`src/rtl/regfile_pkg.sv`:
```
// regfile_pkg: shared register-file constants and the write-back request type
package regfile_pkg;
  localparam int XLEN = 32;
  localparam int REG_AW = 5;
  localparam int NREG = 32;
  localparam logic [REG_AW-1:0] REG_ZERO = 5'd0;
  typedef struct packed {
    logic [REG_AW-1:0] addr;
    logic [XLEN-1:0]   data;
  } wb_req_t;
endpackage

```
`src/rtl/wb_rr_arbiter.sv`:
```
// wb_rr_arbiter: one-hot write-back grant; round-robin when WB_RR_ARB_EN is defined, else fixed priority
module wb_rr_arbiter #(
  parameter int NREQ = 2
) (
  input  logic            CLK,
  input  logic            RST_N,
  input  logic [NREQ-1:0] valid,
  input  logic            xfer,
  output logic [NREQ-1:0] grant
);
`ifdef WB_RR_ARB_EN
  localparam int PW = NREQ > 1 ? $clog2(NREQ) : 1;
  logic [PW-1:0]   ptr, ptr_nxt;
  logic [NREQ-1:0] masked;
  // requesters at or above the pointer get first pick, otherwise wrap to the lowest
  assign masked = valid & ({NREQ{1'b1}} << ptr);
  assign grant = |masked ? masked & (~masked + NREQ'(1)) : valid & (~valid + NREQ'(1));
  always_comb begin
    ptr_nxt = ptr;
    for (int i = 0; i < NREQ; i++)
      if (xfer && grant[i]) ptr_nxt = PW'((i + 1) % NREQ);
  end
  always_ff @(posedge CLK or negedge RST_N)
    if (!RST_N) ptr <= '0;
    else ptr <= ptr_nxt;
`else
  logic unused_rr;
  assign grant = valid & (~valid + NREQ'(1));
  assign unused_rr = ^{CLK, RST_N, xfer};
`endif
endmodule

```
`src/rtl/regfile_wb_ctrl.sv`:
```
// regfile_wb_ctrl: shares the register-file write port between requesters and tracks pending writes (WB_RR_ARB_EN selects round-robin)
module regfile_wb_ctrl
  import regfile_pkg::*;
#(
  parameter int NREQ = 2,
  parameter int XLEN = regfile_pkg::XLEN
) (
  input  logic                   CLK,
  input  logic                   RST_N,
  input  logic [NREQ-1:0]        REQ_VALID,
  input  logic [REG_AW*NREQ-1:0] REQ_ADDR,
  input  logic [XLEN*NREQ-1:0]   REQ_DATA,
  output logic [NREQ-1:0]        REQ_READY,
  output logic [REG_AW-1:0]      RF_A3,
  output logic [XLEN-1:0]        RF_WD3,
  output logic                   RF_WE,
  input  logic                   ISSUE_VALID,
  input  logic [REG_AW-1:0]      ISSUE_RD,
  output logic                   ISSUE_READY,
  input  logic [REG_AW-1:0]      Q1_ADDR,
  input  logic [REG_AW-1:0]      Q2_ADDR,
  output logic                   BUSY1,
  output logic                   BUSY2
);
  logic [NREQ-1:0]   grant;
  logic              xfer;
  logic [REG_AW-1:0] sel_addr;
  logic [XLEN-1:0]   sel_data;
  logic [NREG-1:0]   busy, clr, set;
  wb_rr_arbiter #(.NREQ(NREQ)) u_arb (
    .CLK   (CLK),
    .RST_N (RST_N),
    .valid (REQ_VALID),
    .xfer  (xfer),
    .grant (grant)
  );
  assign REQ_READY = RST_N ? grant : '0;
  assign xfer = |(REQ_VALID & REQ_READY);
  always_comb begin
    sel_addr = REG_ZERO;
    sel_data = '0;
    for (int i = 0; i < NREQ; i++)
      if (grant[i]) begin
        sel_addr = REQ_ADDR[REG_AW*i +: REG_AW];
        sel_data = REQ_DATA[XLEN*i +: XLEN];
      end
  end
  // x0 writes are accepted but never reach the register file
  always_ff @(posedge CLK or negedge RST_N)
    if (!RST_N) begin
      RF_WE  <= 1'b0;
      RF_A3  <= REG_ZERO;
      RF_WD3 <= '0;
    end else begin
      RF_WE <= xfer && sel_addr != REG_ZERO;
      if (xfer) begin
        RF_A3  <= sel_addr;
        RF_WD3 <= sel_data;
      end
    end
  assign clr = RF_WE ? NREG'(1) << RF_A3 : '0;
  assign set = ISSUE_VALID && ISSUE_READY && ISSUE_RD != REG_ZERO ? NREG'(1) << ISSUE_RD : '0;
  assign ISSUE_READY = !busy[ISSUE_RD] || clr[ISSUE_RD];
  // set after clear so a newly issued producer wins over the retiring one
  always_ff @(posedge CLK or negedge RST_N)
    if (!RST_N) busy <= '0;
    else busy <= ((busy & ~clr) | set) & ~NREG'(1);
  assign BUSY1 = busy[Q1_ADDR];
  assign BUSY2 = busy[Q2_ADDR];
  spurious_wb: assert property (@(posedge CLK) disable iff (!RST_N) RF_WE |-> busy[RF_A3])
    else $warning("write-back to non-busy register x%0d", RF_A3);
endmodule

```
`config.mk`:
```
export PLATFORM = ihp-sg13g2
export DESIGN_NAME = regfile_wb_ctrl
export DESIGN_NICKNAME = d
export VERILOG_FILES = /design/src/rtl/regfile_pkg.sv /design/src/rtl/wb_rr_arbiter.sv /design/src/rtl/regfile_wb_ctrl.sv
export SDC_FILE = /design/constraint.sdc
export NUM_CORES = 1
export LEC_CHECK = 0
export ABC_AREA = 1
export BUFFER_PORTS_ARGS = -buffer_cell sg13g2_buf_2
export CAP_MARGIN = 20
export CORE_MARGIN = 24
export CORE_UTILIZATION = 49
export DETAILED_ROUTE_END_ITERATION = 8
export PLACE_DENSITY = 0.78
export SETUP_SLACK_MARGIN = 0.02
export SLEW_MARGIN = 20
export SYNTH_ARGS = -nofsm -noshare
export SYNTH_HDL_FRONTEND = slang
export SYNTH_SLANG_ARGS = --single-unit
```
`constraint.sdc`:
```
create_clock -name CLK -period 1.45 [get_ports CLK]
set_input_delay 0.29 -clock CLK [delete_from_list [all_inputs] [get_ports CLK]]
set_output_delay 0.29 -clock CLK [all_outputs]
set_load 0.005 [all_outputs]
```
Word-level counts from Yosys, hierarchy flattened
Index checks and enable logic that the tools add are counted.
Widths: inputs -> output; s select.
- register bits: 69
- bits in latches: 0
- memory bits (writable): 0
- bits in read-only memories: 0
- input port bits: 94
- output and inout port bits: 43
- word-level logic and storage cells: 39
- memories kept: 0
- add/sub/neg operators: 1
- multiply operators: 0
- div/mod/pow operators: 0
- $lt $le $gt $ge: 3
- equality and inequality tests: 0
- shift operators: 2
- muxes and demuxes: 15
- bitwise gates (word level): 6
- reduce and logical (&&, ||, !) cells: 8
- operators with widths (cell ; number):
    $mux 32 ; 4
    $shl 1x5->32 const A ; 2
    $and 32x32->32 ; 1
    $not 32->32 ; 1
    $or 32x32->32 ; 1
    $bmux 1 s5 ; 4
    $lt 5x6->1 const B ; 3
    $mux 5 ; 2
    $reduce_bool 5->1 ; 2
    $and 2x2->2 ; 2
    $mux 1 ; 4
    $logic_and 1x1->1 ; 3
    $add 2x1->2 const B ; 1
    $mux 2 ; 1
    $not 2->2 ; 1
    $reduce_or 2->1 ; 1
    $logic_not 1->1 ; 1
    $logic_or 1x1->1 ; 1

Longest topological paths before layout
Gate-level depths: netlist of run 1.
- depth in word-level cells: 9
- depth in mapped cells: 17
- mapped depth without buffers: 15

Cells and area by module
Synthesis of run 1 repeated with hierarchy kept, for this count alone.
- cells, all modules: 641
- area, all modules: 8576.9 um^2
- by module, submodules not included (module ; times used ; cells an instance ; area each (um^2) ; sequential area each (um^2)):
    regfile_wb_ctrl ; 1 ; 638 ; 8551.5 ; 3380.2
    wb_rr_arbiter ; 1 ; 3 ; 25.4 ; 0.0

Least setup slack after synthesis of run 1
No wires, ideal clock.
- path kind: input to register
- start: input port ISSUE_RD[0]
- end: register busy[22]
- setup time: 118 ps
- arrival time: 1386 ps
- required time: 1332 ps
- setup slack: -55 ps
- stages: 14
- path buffers: 3
- cells stage by stage: buf_8 -> nor2_2 -> buf_4 -> nand4_1 -> nand2_1 -> nor2_1 -> nand2_2 -> nand2_1 -> nand2_2 -> nand3_1 -> a21oi_2 -> buf_8 -> nand4_1 -> nand2_1
- word-level cells in the longest chain between the ends: 8
- elaborated cells on any way between the ends: 12
- those cells by class: shift (1); mux (5); bitwise (1); reduce/logical (5)
- RTL lines (element ; RTL line ; RTL):
    from (decl) ; regfile_wb_ctrl.sv:18 ; input logic [REG_AW-1:0] ISSUE_RD,
    $bmux 1 s5 ; regfile_wb_ctrl.sv:63 ; assign ISSUE_READY = !busy[ISSUE_RD] || clr[ISSUE_RD];
    $mux 1 (not written as such) ; regfile_wb_ctrl.sv:63 ;
    $logic_not 1->1 ; regfile_wb_ctrl.sv:63 ;
    $logic_or 1x1->1 ; regfile_wb_ctrl.sv:63 ;
    $logic_and 1x1->1 (2 in series) ; regfile_wb_ctrl.sv:62 ; assign set = ISSUE_VALID && ISSUE_READY && ISSUE_RD != REG_ZERO ? NREG'(1) << ISSUE_RD : '0;
    $mux 32 * ; regfile_wb_ctrl.sv:62 ;
    $or 32x32->32 * ; regfile_wb_ctrl.sv:67 ; else busy <= ((busy & ~clr) | set) & ~NREG'(1);
    to (signal assigned) ; regfile_wb_ctrl.sv:67 ;
    to (decl) ; regfile_wb_ctrl.sv:29 ; logic [NREG-1:0] busy, clr, set;
Every way passes the cells marked *; elsewhere a longest branch is shown, timed or not. The select of a mux whose other input is x is not followed.
A chain may end at the register's enable or synchronous reset.

Final worst setup path of run 1
- start: register RF_A3[0]
- end: output port ISSUE_READY
- word-level cells in the longest chain between the ends: 5
- RTL lines (element ; RTL line ; RTL):
    from (decl) ; regfile_wb_ctrl.sv:14 ; output logic [REG_AW-1:0] RF_A3,
    from (signal assigned) ; regfile_wb_ctrl.sv:57 ; RF_A3 <= sel_addr;
    $shl 1x5->32 ; regfile_wb_ctrl.sv:61 ; assign clr = RF_WE ? NREG'(1) << RF_A3 : '0;
    $mux 32 ; regfile_wb_ctrl.sv:61 ;
    $bmux 1 s5 ; regfile_wb_ctrl.sv:63 ;
    $mux 1 (not written as such) ; regfile_wb_ctrl.sv:63 ;
    $logic_or 1x1->1 ; regfile_wb_ctrl.sv:63 ;
    to (decl) ; regfile_wb_ctrl.sv:19 ; output logic ISSUE_READY,
Every way passes these cells. The select of a mux whose other input is x is not followed.

==> results list, run 1 <==
- Fraction of synthesized cell area taken by the top area cell type: just over 40%
- Startpoint of the most critical hold path: REQ_DATA[42]
- Number of fill cells in the layout: ~800
- Net count after synthesis: just over 700
* Core area: roughly 0.016 sq mm
- Average cell area after synthesis: around 13 sq um
* Number of vias after detailed routing: approximately 5800
* Placement-stage cell area: 0.0104 sq mm
- Power spread over the standard cell area amounts to 551 mW/mm^2.
- CTS placed an instance of sg13g2_buf_4 at the clock tree root.
- GR Util All Layers: a little over a tenth
* Period Utilization, post-route: 133%
* Maximum clock insertion buffer count: 2
* Grt total ovfl: 0
- Total placed cells including tap cells: between 800 and 900
* Slowest stage cell, crit path: sg13g2_dfrbpq_2
- Worst-Margin Slew: approximately 250 ps
- The later pin in the worst-skew pair is clocked with a latency of about 330 ps.
- The run finished, with violations left.
- Number of buffers added by the clock tree synthesis step: 17
- Number of storage elements in the synthesis netlist: between 60 and 70
- Gpl congestion: slightly above 0.6
* Critical Path RT: 1160 ps
- Htree depth: 4
- Leading register cell type out of synthesis: sg13g2_dfrbpq_1
- The first global-routing pass estimated 37.6 mm of wire.
* Clock tree from TritonCTS: done
* Synth warnings: 1
- The finished layout holds 921 standard cells, fillers aside.
* Count of hold-fix buffers inserted at cts: 0
- Drt drc: 0
- Tightest Hold Check Type: in2reg
- Arrival time at the worst endpoint: between 1500 and 2000 ps
* Slew Limit Headroom: 90.0%
- Final cell utilization of the core: between 60% and 70%
- During tapcell insertion the tool placed 0 well taps.
- Walking the worst path, the cells encountered are buf_8, inv_8, nand3_1, nor2_2, nand3_1, nand2_1, nor2_2, nand2_2, nand2_2, nand2_2, nand3_1, buf_2, buf_1, nand2_2, buf_2.
* Area growth, synth to finish: 33.8%
- Of all nets on the critical path, the largest fanout is 7.
* Largest net degree at the start of global routing: 17
* Worst VDD drop: about 0.010 V
- After synthesis the cells add up to ~0.0084 sq mm.
* Delay-heaviest family, CP: simple AND/OR/NAND/NOR gates
- The smallest clock period supported by the final layout is computed as about 1900 ps.
* Count of antenna-violating nets left after detailed routing: 0
- Wire length on Metal2: between 10 and 15 mm
* Worst R2R Start: RF_A3[0]$_DFFE_PN0P_
- Endpoint of the worst hold path: RF_WD3[10]$_DFFE_PN0P_
- 1st-pass router iterations: 4
- In this run the core area contains 33 standard-cell rows.
* Setup_tns: -7990 ps
* Number of max-capacitance violations reported: 0
* Routed wirelength normalized by instance count: 27.5 microns
- The sequential cells in the finished layout cover a total of approximately 0.0034 sq mm.
* Violated checks: fanout limit, setup timing
- Distinct cell type count after synthesis: 29
* Number of endpoints failing setup at the final stage: 34
- Kind of start point of the critical path: flip-flop
- The routed design uses 2.18 mm of Metal4 wire.
- sg13g2_nand2_1 is the most common cell in the netlist.
- In this run the critical register-to-register path is captured at busy[17]$_DFF_PN0_.
- By count the netlist is led by sg13g2_nand2_1 (147), sg13g2_o21ai_1 (79), sg13g2_dfrbpq_1 (69).
- Final HPWL from detailed placement: around 20 mm
* Final instance area: around 0.011 sq mm
- Detail-routed via count per cell: approximately 6.3
- Reg2Reg Setup Slack: -290 ps
- The total count of hold-check failures in the final report is 0.
- The worst setup path is of the reg2out kind.
- The number of max-slew violations in the final report came to 0.
- The cell that appears most often on the critical path is sg13g2_nand2_2.
* Metal3 wire len: 10.6 mm
* Horizontal die dimension: around 180 microns
- Post-route total power: a little over 6 mW
- The post-route netlist has 30.5% of its cells at a drive strength greater than 1.
* PortBufs: about 140
- The number of cells on the worst reg-to-reg path is 17.
* Delay of the slowest critical-path stage: 190 ps
- Kind of capture point of the worst setup path: output port
* Number of antenna repair diodes: 0
- Fin Clk Skew: approximately 11 ps
* Boundary Pins: roughly 140
* Number of global-route vias before repair: about 5500
- Static timing analysis puts the maximum clock frequency at just over 0.5 GHz.
- Counting instances, the worst hold path has a depth of 3.
* Vertical die dimension: between 150 and 200 microns
- Clock slew seen by the registers of the worst setup and hold paths: approximately 30 ps
- Area of the die: ~0.032 sq mm
- Post-Route Hold Slack: between 150 and 200 ps
- The tree built by TritonCTS fans out to slightly below 70 sinks.
* Portion of the post-synthesis area used by sequential elements: 40.2%
- Max-fanout violation count: 1
- In the synthesized netlist, the number of instances is 629.
- The biggest area contributor in the post-synthesis netlist is sg13g2_dfrbpq_1.
* Post-Place Worst Slack: -302 ps
- Fin nets: roughly 1000
* Worst setup margin: -485 ps
* Antenna violations before repair: 0
- The critical path contains buffers and inverters numbering 5 combined.
- Wires add up to between 20 and 30 mm.
* Initial Utilization: between 50% and 60%
* Footprint of the multi-input gates: 0.00437 sq mm
* Initial detailed-routing violation count: 472
- By area the synthesized netlist is led by sg13g2_dfrbpq_1 (40%), sg13g2_nand2_1 (13%), sg13g2_o21ai_1 (8.5%).
* Leakage power of the design: roughly 400 nW
- Setup repair after global routing could not meet its margin everywhere.
[flip-flops by register name, summed over array words and instances (netlist names)]
signal,flops
RF_WE,1
RF_A3,5
busy,31
RF_WD3,32
[report_power, final]
part | internal, mW | switching, mW | total [mW]
Clock | 0.853 | 0.554 | 1.41
Sequential | 3.10 | 0.274 | 3.38
Combinational | 0.617 | 0.788 | 1.41
[layout make-up]
type,count,area share (%)
repair buffers,310,24.3
inverters,43,2.57
clock inverters,11,0.533
multi-input cells,471,38.9
flip-flops and latches,69,30.2
clock buffers,17,3.49
[logic make-up after synthesis]
logic type      share of synthesized area (%)
compound gates                           20.7
flops                                    40.2
buf+inv                                  9.76
simple gates                             29.3
[cells in the final DEF, fill, tap and decap left out, drive strengths merged]
cell type,synthesis,layout
buf,46,327
nand2,155,155
and3,1,1
a22oi,48,48
o21ai,79,79
and2,4,4
dfrbpq,69,69
nand3b,1,1
a21o,4,4
a21oi,46,46
nand4,23,23
nor3,10,10
nor2b,12,12
nand3,36,36
nand2b,2,2
inv,43,54
nor2,48,48
a221oi,2,2
[worst max-delay path by stage]
| stage | from | end | slack (ps) | depth (start not counted) |
|---|---|---|---|---|
| 3_3_place_gp | ISSUE_RD[1] | busy[15]$_DFF_PN0_ | -230 | 16 |
| 5_1_grt | RF_A3[0]$_DFFE_PN0P_ | ISSUE_READY | -590 | 15 |
| 6_report | RF_A3[0]$_DFFE_PN0P_ | ISSUE_READY | -480 | 15 |
| 3_5_place_dp | ISSUE_RD[1] | busy[17]$_DFF_PN0_ | -300 | 16 |
| 4_1_cts | RF_A3[1]$_DFFE_PN0P_ | ISSUE_READY | -390 | 14 |
| 2_1_floorplan | ISSUE_RD[0] | busy[22]$_DFF_PN0_ | -40 | 14 |
[what timing repair did]
action,CTS,global route
hold endpoints to repair,0,0
pin swaps,13,20
endpoints found under the setup margin,34,34
resized for setup,25,43
setup buffers,12,11
[worst reg2reg max path: stages (launching register included)]
cell and delay [ps]:
sg13g2_dfrbpq_2 190, sg13g2_buf_8 90, sg13g2_inv_8 30, sg13g2_nand3_1 180
sg13g2_nor2_2 140, sg13g2_nand3_1 100, sg13g2_nand2_1 60, sg13g2_nor2_2 50
sg13g2_nand2_2 30, sg13g2_nand2_2 40, sg13g2_nand2_2 30, sg13g2_nand3_1 90
sg13g2_buf_2 100, sg13g2_buf_1 70, sg13g2_a21oi_2 130, sg13g2_buf_8 120
sg13g2_nand4_1 110, sg13g2_nand2_1 60
[layer usage]
metal / track usage, % / part of all wire (%) / up-vias
Metal5: 0 / 0.19 / -
Metal2: 26.7 / 49 / 2655
Metal4: 0.626 / 8.6 / 4
Metal1: - / - / 2791
Metal3: 15.9 / 42 / 377
Note: power is estimated with default switching activity, not from simulation.
==> run 2, diff against run 1 <==
--- a/config.mk
+++ b/config.mk
@@ -13,7 +13,8 @@
 export DETAILED_ROUTE_END_ITERATION = 8
 export PLACE_DENSITY = 0.78
 export SETUP_SLACK_MARGIN = 0.02
-export SLEW_MARGIN = 20
+export SLEW_MARGIN = 0
 export SYNTH_ARGS = -nofsm -noshare
 export SYNTH_HDL_FRONTEND = slang
 export SYNTH_SLANG_ARGS = --single-unit
+export TNS_END_PERCENT = 10
==> run 2 against run 1 <==
  * The flow still finishes with violations (fanout limit, setup timing)
  * Cell count is 2.2% lower
  * Non-clock buffer count is 20 lower
  * Maximum frequency is 2.9% higher
  * Clock power hardly changed
  * Routed wire length is 3.9% lower
  * Global-route usage is 0.27 points lower
  * Worst setup slack better by 55 ps
  * Highest routed layer unchanged
  * Power is 2.3% lower
==> results list, run 2 (synthesized netlist as in run 1, its figures left out) <==
* Max-fanout violation count: 1
- Worst setup margin: -430 ps
- For this run, the top clock speed supported by timing is 0.532 GHz.
- Period Utilization, post-route: 130%
* Metal3 wire len: around 10 mm
* Reg2Reg Setup Slack: -330 ps
- Slew Limit Headroom: 90.5%
* Buffer type at the clock tree root: sg13g2_buf_4
* Htree depth: 4
- Across the routed clock network, the largest skew measured is roughly 7.6 ps.
- PortBufs: between 100 and 150
- Number of antenna repair diodes: 0
- The via count of the first global-routing pass is about 5400.
- Vertical die dimension: about 180 microns
* First-pass GRT wire length: roughly 36 mm
- The library cell used most frequently in the layout, excluding fill and tap cells, is sg13g2_buf_2.
- Data arrives at the worst endpoint at 1590 ps.
* Fin nets: ~990
- For the pin with the worst max-slew slack, the measured transition is around 240 ps.
* Metal2 routing resource usage after global routing: about a quarter
* Delay of the slowest critical-path stage: between 150 and 200 ps
* Final cell utilization of the core: between 60% and 70%
- The run finished, with violations left.
- Maximum clock insertion buffer count: 2
- Number of endpoints failing setup at the final stage: 32
* Largest net degree at the start of global routing: 17
* Ratio of total power to cell area: 555 mW/mm^2
- Setup repair after global routing could not meet its margin everywhere.
- Global routing usage on Metal3: about 16%
* Routed wirelength normalized by instance count: approximately 27 microns
- 1st-pass router iterations: 5
* Metal4 GRT Util: less than 1%
- Violated checks: fanout limit, setup timing
- Leakage power of the design: about 400 nW
* Kind of capture point of the worst setup path: output port
- In this run the remaining antenna-violating nets after routing total 0.
- Boundary Pins: around 140
- Fraction of final layout cells sized beyond drive strength 1: approximately 27%
* Reg with most FFs: RF_WD3
- Core Rows: 33
- Count of buffer and inverter cells on the critical path: 4
- Minimum period implied by the final worst setup slack: approximately 1900 ps
- The routed design uses around 1.9 mm of Metal4 wire.
* Maximum net fanout on the critical path: 5
- Wire length on Metal2: 12.0 mm
* Max FFs per register: 32
- Critical Path RT: 1160 ps
- The number of antenna violations at the first check in global routing was 0.
- Number of max-capacitance violations reported: 0
- Compared with the post-synthesis result, the final layout area differs by 29.8%.
- In this run the standard cell core region covers between 0.015 and 0.02 sq mm.
- In this run, placement finished with an instance count of 862.
* Grt total ovfl: 0
- Clock slew seen by the registers of the worst setup and hold paths: about 30 ps
* Final Hold Viols: 0
- Final HPWL from detailed placement: 19.9 mm
- Kind of start point of the critical path: flip-flop
- The min-delay analysis places its worst path in the category in2reg.
- Gpl congestion: about 0.59
- The filler cells instantiated in the layout total between 800 and 900.
- The finished layout holds 901 standard cells, fillers aside.
- Slowest stage cell, crit path: sg13g2_dfrbpq_2
- At the placement stage, the worst setup path has a slack of -248 ps.
* Most frequent cell on the critical path: sg13g2_nand2_2
- Area of the die: 0.0320 sq mm
* Initial detailed-routing violation count: around 500
- For this floorplan the total number of well-tap instances is 0.
- Clock latency on the worst-skew pair, taken at its later pin, is about 330 ps.
- Number of buffers added by the clock tree synthesis step: 17
- The worst-case IR drop observed on VDD is 0.00687 V.
* Number of vias after detailed routing: 5560
- Leading cell types in the layout, fill and taps excluded: sg13g2_buf_2 (155), sg13g2_nand2_1 (141), sg13g2_buf_1 (125)
- TritonCTS built the clock tree.
* Setup CP Type: reg2out
- In the routed design, unresolved DRC markers number 0.
- Layer with the highest usage after global routing: Metal2
- Largest registers ranked by flip-flop count: RF_WD3: 32 flops, busy: 31 flops, RF_A3: 5 flops
- Horizontal die dimension: 179 microns
* Detail-routed via count per cell: around 6.2
- The tree built by TritonCTS fans out to between 60 and 70 sinks.
* Delay-heaviest family, CP: simple AND/OR/NAND/NOR gates
- The number of max-slew violations in the final report is 0.
* GR Util All Layers: roughly a tenth
- CP cell instances: buf_8, inv_8, nand3_1, nor2_2, nand2_2, nor2_2, nor2_2, nand2_2, nand2_2, nand2_2, nand3_1, buf_2, nand2_2, buf_2
* Initial Utilization: between 50% and 60%
* Sum of routed wire length over all layers: 24.3 mm
run 2: routing by layer:
metal	share of wire, %	up-vias
Metal5	0.016	-
Metal4	7.9	2
Metal3	43	309
Metal2	49	2510
Metal1	-	2739
run 2: final timing paths:
path / from / to / depth (start not counted)
hold reg to reg: RF_WD3[31]$_DFFE_PN0P_ / RF_WD3[31]$_DFFE_PN0P_ / 2
setup reg to reg: RF_A3[0]$_DFFE_PN0P_ / busy[15]$_DFF_PN0_ / 17
min in group asynchronous: RST_N / RF_WD3[24]$_DFFE_PN0P_ / 2
hold / removal: REQ_DATA[47] / RF_WD3[15]$_DFFE_PN0P_ / 3
max in group asynchronous: RST_N / RF_WD3[0]$_DFFE_PN0P_ / 4
setup / recovery: RF_A3[0]$_DFFE_PN0P_ / ISSUE_READY / 14
run 2: layout make-up:
type                       count  area [sq um]  share of cell area [%]
multi-input combinational    471          4240                    38.9
sequential                    69          3390                    31.1
timing repair buffer         290          2530                    23.2
clock buffer                  17           392                    3.59
inverter                      43           287                    2.63
clock inverter                11          59.9                   0.549
run 2: worst min-delay path, delay by kind of cell:
| kind | cells | cell delay [ps] |
|---|---|---|
| compound gates | 2 | 130 |
| buf+inv | 1 | 60 |
run 2: what timing repair did:
action,in CTS,in global routing
endpoints found under the setup margin,34,34
hold buffers,0,0
setup buffers,10,3
hold endpoints to repair,0,0
pin swaps,13,11
gates resized for setup,16,9
run 2: report_power, final:
part,internal [mW],switching [mW]
Combinational,0.550,0.728
Clock,0.853,0.541
Sequential,3.10,0.275
run 2: stage by stage:
stage | hold WS [ps] | power (mW) | instance area [sq um] | TNS, ps
after floorplan | 271 | 4.00 | 8460 | -519
after global placement | 279 | 4.55 | 10300 | -4910
after detailed placement | 281 | 4.60 | 10300 | -6280
after CTS | 162 | 6.03 | 10900 | -5980
after global routing | 154 | 6.30 | 10900 | -11220
final | 180 | 6.05 | 10900 | -8140
